$ cat src/rtl/fp_pkg.sv
`default_nettype none
// ============================================================================
//  Module   : fp_pkg
//  Brief    : Shared float format constants, accumulator FSM states and
//             the unpacked-float type used by the FP reduction datapath.
//  Revision : 1.0  initial release
// ============================================================================
package fp_pkg;

    localparam int FP_WIDTH  = 32;
    localparam int EXP_WIDTH = 8;
    localparam int MAN_WIDTH = 23;
    localparam int GRD_WIDTH = 3;
    localparam int BIAS      = 2**(EXP_WIDTH-1) - 1;
    localparam int EXP_MAX   = 2**EXP_WIDTH - 1;

    // hidden bit + stored mantissa + guard bits
    localparam int MANT_W    = MAN_WIDTH + GRD_WIDTH + 1;

    typedef enum logic [2:0] {
        IDLE  = 3'd0,
        ALIGN = 3'd1,
        ADD   = 3'd2,
        NORM  = 3'd3,
        OUT   = 3'd4
    } state_t;

    typedef struct packed {
        logic                 sign;
        logic [EXP_WIDTH-1:0] exp;
        logic [MANT_W-1:0]    mant;
    } ufloat_t;

    // Split a packed float; a zero exponent flushes the value to a signed zero.
    function automatic ufloat_t unpack_fp(input logic [FP_WIDTH-1:0] x);
        ufloat_t u;
        u.sign = x[FP_WIDTH-1];
        u.exp  = x[FP_WIDTH-2 -: EXP_WIDTH];
        u.mant = (u.exp == '0) ? '0
                               : {1'b1, x[MAN_WIDTH-1:0], {GRD_WIDTH{1'b0}}};
        return u;
    endfunction

endpackage
`default_nettype wire

$ cat src/rtl/fp_acc_seq_lzc.sv
`default_nettype none
// ============================================================================
//  Module   : lzc
//  Brief    : Parameterised leading-zero counter. An all-zero input
//             reports WIDTH.
//  Revision : 1.0  initial release
// ============================================================================
module lzc #(
    parameter int WIDTH = 28,
    parameter int CNT_W = $clog2(WIDTH + 1)
) (
    input  logic [WIDTH-1:0] data,
    output logic [CNT_W-1:0] count
);

    // Scan upward so the highest set bit is the last to write the count.
    always_comb begin
        count = CNT_W'(WIDTH);
        for (int i = 0; i < WIDTH; i++) begin
            if (data[i]) begin
                count = CNT_W'(WIDTH - 1 - i);
            end
        end
    end

endmodule
`default_nettype wire

$ cat src/rtl/fp_acc_seq.sv
`default_nettype none
// ============================================================================
//  Module   : fp_acc_seq
//  Brief    : Sequential floating-point accumulator. Absorbs one product
//             every four cycles over valid/ready and presents the running
//             sum once the element flagged last has been added.
//             Truncation rounding, denormals flushed to zero, Inf/NaN
//             inputs treated as large finite values.
//  Revision : 1.0  initial release
// ============================================================================
module fp_acc_seq #(
    parameter int FP_WIDTH  = 32,
    parameter int EXP_WIDTH = 8,
    parameter int MAN_WIDTH = 23,
    parameter int GRD_WIDTH = 3
) (
    input  logic                clk,
    input  logic                rst_n,
    input  logic                in_valid,
    output logic                in_ready,
    input  logic [FP_WIDTH-1:0] in_data,
    input  logic                in_last,
    output logic                out_valid,
    input  logic                out_ready,
    output logic [FP_WIDTH-1:0] out_data
);

    import fp_pkg::*;

    // Widths below must agree with the format constants in fp_pkg, which
    // size the unpacked-float struct.
    localparam int MW = MAN_WIDTH + GRD_WIDTH + 1;  // hidden + man + guard
    localparam int SW = MW + 1;                     // plus add carry
    localparam int CW = $clog2(SW + 1);             // leading-zero count
    localparam int EW = EXP_WIDTH + 2;              // signed exponent work

    localparam logic signed [EW-1:0] EXP_SAT = EW'(EXP_MAX);

    // ------------------------------------------------------------------
    // State
    // ------------------------------------------------------------------
    state_t                r_state;
    logic [FP_WIDTH-1:0]   r_acc;
    logic [FP_WIDTH-1:0]   r_op;
    logic                  r_last;
    ufloat_t               r_a;
    logic                  r_b_sign;
    logic [MW-1:0]         r_b_mant;
    logic [SW-1:0]         r_sum;
    logic                  r_in_ready;
    logic                  r_out_valid;

    // ------------------------------------------------------------------
    // ALIGN: order operands by magnitude and shift the smaller one down
    // ------------------------------------------------------------------
    ufloat_t               w_x;
    ufloat_t               w_y;
    ufloat_t               w_big;
    ufloat_t               w_small;
    logic                  w_swap;
    logic [EXP_WIDTH-1:0]  w_diff;
    logic [MW-1:0]         w_small_shifted;

    // Pick the larger magnitude as A; bits shifted out of B are simply lost.
    always_comb begin
        w_x    = unpack_fp(r_acc);
        w_y    = unpack_fp(r_op);
        w_swap = (w_y.exp > w_x.exp) ||
                 ((w_y.exp == w_x.exp) && (w_y.mant > w_x.mant));
        w_big   = w_swap ? w_y : w_x;
        w_small = w_swap ? w_x : w_y;
        w_diff  = w_big.exp - w_small.exp;
        if (int'(w_diff) >= MW) begin
            w_small_shifted = '0;
        end else begin
            w_small_shifted = w_small.mant >> w_diff;
        end
    end

    // ------------------------------------------------------------------
    // ADD: magnitude add/subtract; A >= B so subtraction never wraps
    // ------------------------------------------------------------------
    logic [SW-1:0]         w_sum;

    // Like signs add with a carry bit, unlike signs subtract B from A.
    always_comb begin
        if (r_a.sign == r_b_sign) begin
            w_sum = {1'b0, r_a.mant} + {1'b0, r_b_mant};
        end else begin
            w_sum = {1'b0, r_a.mant} - {1'b0, r_b_mant};
        end
    end

    // ------------------------------------------------------------------
    // NORM: renormalise, detect zero/underflow/overflow, truncate guards
    // ------------------------------------------------------------------
    logic [CW-1:0]          w_lz;
    logic [SW-1:0]          w_shifted;
    logic [MW-1:0]          w_mant_n;
    logic signed [EW-1:0]   w_exp_a;
    logic signed [EW-1:0]   w_lz_s;
    logic signed [EW-1:0]   w_exp_n;
    logic [FP_WIDTH-1:0]    w_result;
    logic                   w_unused_bits;

    lzc #(
        .WIDTH (SW),
        .CNT_W (CW)
    ) u_lzc (
        .data  (r_sum),
        .count (w_lz)
    );

    // The count spans the carry bit, so a no-carry sum needs count-1 of
    // left shift to bring its leading one up to the hidden-bit position.
    always_comb begin
        w_exp_a   = $signed({2'b00, r_a.exp});
        w_lz_s    = $signed(EW'(w_lz));
        w_shifted = r_sum << (w_lz - CW'(1));
        if (r_sum[SW-1]) begin
            w_mant_n = r_sum[SW-1:1];
            w_exp_n  = w_exp_a + EW'(1);
        end else begin
            w_mant_n = w_shifted[MW-1:0];
            w_exp_n  = w_exp_a - w_lz_s + EW'(1);
        end

        if ((r_sum == '0) || (w_exp_n <= EW'(0))) begin
            w_result = '0;
        end else if (w_exp_n >= EXP_SAT) begin
            w_result = {r_a.sign, {EXP_WIDTH{1'b1}}, {MAN_WIDTH{1'b0}}};
        end else begin
            w_result = {r_a.sign, w_exp_n[EXP_WIDTH-1:0],
                        w_mant_n[MW-2 -: MAN_WIDTH]};
        end
    end

    // Hidden bit, guard bits and high exponent bits are dropped on packing.
    assign w_unused_bits = ^{w_mant_n[MW-1], w_mant_n[GRD_WIDTH-1:0],
                             w_exp_n[EW-1:EXP_WIDTH], w_shifted[SW-1:MW]};

    // ------------------------------------------------------------------
    // Control FSM with registered handshake outputs
    // ------------------------------------------------------------------

    // One element walks IDLE->ALIGN->ADD->NORM; the last one parks in OUT.
    always_ff @(posedge clk) begin
        if (!rst_n) begin
            r_state     <= IDLE;
            r_acc       <= '0;
            r_op        <= '0;
            r_last      <= 1'b0;
            r_a         <= '0;
            r_b_sign    <= 1'b0;
            r_b_mant    <= '0;
            r_sum       <= '0;
            r_in_ready  <= 1'b1;
            r_out_valid <= 1'b0;
        end else begin
            case (r_state)
                IDLE: begin
                    if (in_valid && r_in_ready) begin
                        r_op       <= in_data;
                        r_last     <= in_last;
                        r_in_ready <= 1'b0;
                        r_state    <= ALIGN;
                    end
                end
                ALIGN: begin
                    r_a      <= w_big;
                    r_b_sign <= w_small.sign;
                    r_b_mant <= w_small_shifted;
                    r_state  <= ADD;
                end
                ADD: begin
                    r_sum   <= w_sum;
                    r_state <= NORM;
                end
                NORM: begin
                    r_acc <= w_result;
                    if (r_last) begin
                        r_out_valid <= 1'b1;
                        r_state     <= OUT;
                    end else begin
                        r_in_ready <= 1'b1;
                        r_state    <= IDLE;
                    end
                end
                OUT: begin
                    if (out_ready) begin
                        r_acc       <= '0;
                        r_out_valid <= 1'b0;
                        r_in_ready  <= 1'b1;
                        r_state     <= IDLE;
                    end
                end
                default: begin
                    r_in_ready  <= 1'b1;
                    r_out_valid <= 1'b0;
                    r_state     <= IDLE;
                end
            endcase
        end
    end

    // Outputs are forced quiet for as long as reset is held.
    assign in_ready  = r_in_ready  & rst_n;
    assign out_valid = r_out_valid & rst_n;
    assign out_data  = rst_n ? r_acc : '0;

endmodule
`default_nettype wire

$ cat config.mk
export PLATFORM = ihp-sg13g2
export DESIGN_NAME = fp_acc_seq
export DESIGN_NICKNAME = d
export VERILOG_FILES = /design/src/rtl/fp_pkg.sv /design/src/rtl/fp_acc_seq_lzc.sv /design/src/rtl/fp_acc_seq.sv
export SDC_FILE = /design/constraint.sdc
export NUM_CORES = 1
export LEC_CHECK = 0
export ABC_CLOCK_PERIOD_IN_PS = 5000
export BUFFER_PORTS_ARGS = -buffer_cell sg13g2_buf_4
export CAP_MARGIN = 20
export CORE_UTILIZATION = 35
export CTS_CLUSTER_DIAMETER = 100
export DETAILED_ROUTE_END_ITERATION = 6
export SYNTH_ARGS = -nofsm -noshare
export SYNTH_HDL_FRONTEND = slang
export SYNTH_SLANG_ARGS = --single-unit
$ cat constraint.sdc
create_clock -name clk -period 5 [get_ports clk]
set_input_delay 0.5 -clock clk [delete_from_list [all_inputs] [get_ports clk]]
set_output_delay 0.5 -clock clk [all_outputs]
set_load 0.05 [all_outputs]
==> flow_summary.ini <==
[logic_synthesis]
synthTopCellsByArea = dfrbpq_1 (27%), mux2_1 (8.4%), nor2_1 (6.4%), a21oi_1 (5.7%), o21ai_1 (5.3%)
netlist-cell-type-count = 38
ys_ff_latch = 159
synth_flop_cell = dfrbpq_1
synth.avg_cell_area_sq_um = 13.18
post-synth-top-count-cell = nor2_1
syn_inst = 2157
synth_area_sq_um = 28420
synth.largest_area_cell = dfrbpq_1
ys_seq_area_share_pct = 27.41
yosys_warnings = 1
netlist_top_cells_count = nor2_1 (250), buf_1 (197), nand2_1 (179)
yosysTopAreaCellShare_pct = 27.41

[floorplan]
die_w_um = 320.0
tapCellCount = 0
die-area_sq_um = 102400
fp.coreArea_sq_um = 80700
ios = 71
num_rows = 75
die_h_um = 320.0
initial_core_util_pct = 35.22

[cells_and_area]
area_growth_pct = 10.60
fin_cells = 2318
fin_area_sq_um = 31430
layout-drive-gt1-share_pct = 6.126
diodes = 0
num-nets-final = 2356

[critical_path]
timing.critical_path.max_delay_family = simple AND/OR/NAND/NOR gates
cpMostUsedCell = buf_1
path_class = reg2reg
crit_arrival_ps = 4610
startpoint_type = flip-flop
cp.required_ps = 5170
cp_cell_sequence = nor4_1, nand2_1, buf_1, and2_1, a21o_1, nor4_1, nand3_1, nand3_1, a21o_1, and3_1, buf_1, buf_1, buf_1, buf_1, buf_1, mux4_1, mux2_1, mux2_1, mux2_1, a22oi_1, a21oi_1
crit_path_top_delay_cell = nor4_1
critPathMaxStageDelay_ps = 580
crit_buf_inv = 6
endpoint_kind = flip-flop
crit_fanout = 8

[drt]
drc = 0
vias = 15850
routed_via_density = 6.837
drt_iter0_markers = 1287
postRouteAntennaNets = 0
drt-metal2-wl_um = 34010
route.metal4.wl_um = 5535
firstDrtPassIters = 5
drt-total-wl_um = 73040
avgRoutedWirePerCell_um = 31.51
wl_metal3_um = 33220

[clocking]
cts_made_buffers = 49
htreeDepth = 5
cts_buffer_depth = 3
post_cts_resized = 0
cts-root-buf = buf_16
clock_latency_ps = 290
cts_sinks = 159
cts_tree = done
cts_setup_buffers = 0
hold_buffers = 0
clk_pin_slew_ps = 20

[pwr]
total_power_uw = 7121
vdd_drop_max_mv = 8.668
p_per_area_nw_per_um2 = 226.6
p_leak_uw = 3.240

[timing]
drv_fanout = 1
rsz0062_at_grt = no
setup_viol = 0
worst_slew_pin_slew_ps = 746.6
setup_tns_ps = 0
fin_skew_ps = 6.806
max_freq_mhz = 225.1
hold_viol_final = 0
post-route-period-util_pct = 88.83
drv_slew = 0
worst_hold_slack_ps = 292.4
max_slew_margin_pct = 70.22
post-route-min-period_ps = 4442

[placed_design]
placed_area_sq_um = 29200
place.gp.congestion = 0.5896
placedCellCount = 2268
portBuffers = 70
dp.final_hpwl_um = 60350

[global_route]
grt_pass1_vias = 15350
antenna_found_initial = 1
grt_max_degree = 17
gr-usage-all-layers_pct = 9.159
grt-ovfl-total = 0
grt_pass1_wl_um = 109000

[worst_hold_path]
hold_class = reg2reg

[run_status]
violations = max-fanout violations
outcome = finished, violations left

[flow_run]
maxCapViolations = 0
-- report_power, final --
part           total, uW  internal, uW  switching (uW)
Sequential          1940          1850            93.7
Clock               1960          1420             536
Combinational       3220          1430            1800
-- layout make-up --
cell class / instances / area (sq um)
clock buffer: 49 / 2223
clock inverter: 1 / 5.443
fill: 5112 / 49260
inverter: 86 / 468.1
multi-input combinational: 1622 / 17530
sequential: 159 / 7789
tie: 159 / 1154
timing repair buffer: 242 / 2264
-- path summary, 6_finish.rpt --
check / endpoint / from / cells past startpoint / slack, ps
worst max register to register: r_b_mant[8] / r_op[27] / 21 / 560
worst max-delay path: r_b_mant[8] / r_op[27] / 21 / 560
worst min register to register: r_acc[26] / r_acc[26] / 2 / 290
worst min-delay path: r_acc[26] / r_acc[26] / 2 / 290
-- routing by layer --
layer,vias up,GRT usage (%),share of wire (%)
Metal5,-,0.06378,0.37
Metal4,32,0.7320,7.6
Metal3,768,15.00,45
Metal2,7381,21.48,47
Metal1,7668,-,-
-- cells in the final DEF, fill, tap and decap left out, drive strengths merged, types with 68 or more instances in the layout --
master / Yosys / final
tiehi: 1 / 159
mux2: 133 / 133
nor3: 80 / 80
buf: 289 / 291
and2: 88 / 88
dfrbpq: 159 / 159
nand2b: 71 / 71
nor2: 252 / 252
a21oi: 182 / 182
inv: 86 / 87
o21ai: 166 / 166
a22oi: 68 / 68
nand2: 179 / 179
xnor2: 72 / 72
-- worst reg2reg max path: stages (launching register included) --
cell,delay (ps)
dfrbpq_1,220
nor4_1,580
nand2_1,380
buf_1,190
and2_1,130
a21o_1,130
nor4_1,240
nand3_1,160
nand3_1,70
a21o_1,150
and3_1,200
buf_1,200
buf_1,250
buf_1,280
buf_1,220
buf_1,160
mux4_1,190
mux2_1,160
mux2_1,130
mux2_1,110
a22oi_1,90
a21oi_1,80
-- through the flow --
step           worst slack, ps  utilization [%]
3_3_place_gp             776.8            36.19
5_1_grt                  339.8            38.95
2_1_floorplan             2080                -
4_1_cts                  707.1            38.95
6_report                 558.5            38.95
3_5_place_dp             701.6            36.19
-- sequential cells by signal (all words and copies together), names as in the netlist --
name and flops:
r_in_ready 1, r_acc 32, r_b_mant 27, r_last 1, r_a 33, r_state 3, r_sum 28, r_op 32
r_out_valid 1, r_b_sign 1
-- cell families (layout without fill, tap and decap cells) --
kind of cell              after synthesis  in the layout  synth area share [%]
other                                   1            159               0.02554
buffers and inverters                 375            378                 10.89
DFF                                   159            159                 27.41
and+or+nand+nor                       872            872                 26.73
xor gates and xnor gates              102            102                 5.210
muxes                                 164            164                 12.66
AOI/OAI and AO/OA                     484            484                 17.08
Note: power is estimated with default switching activity, not from simulation.
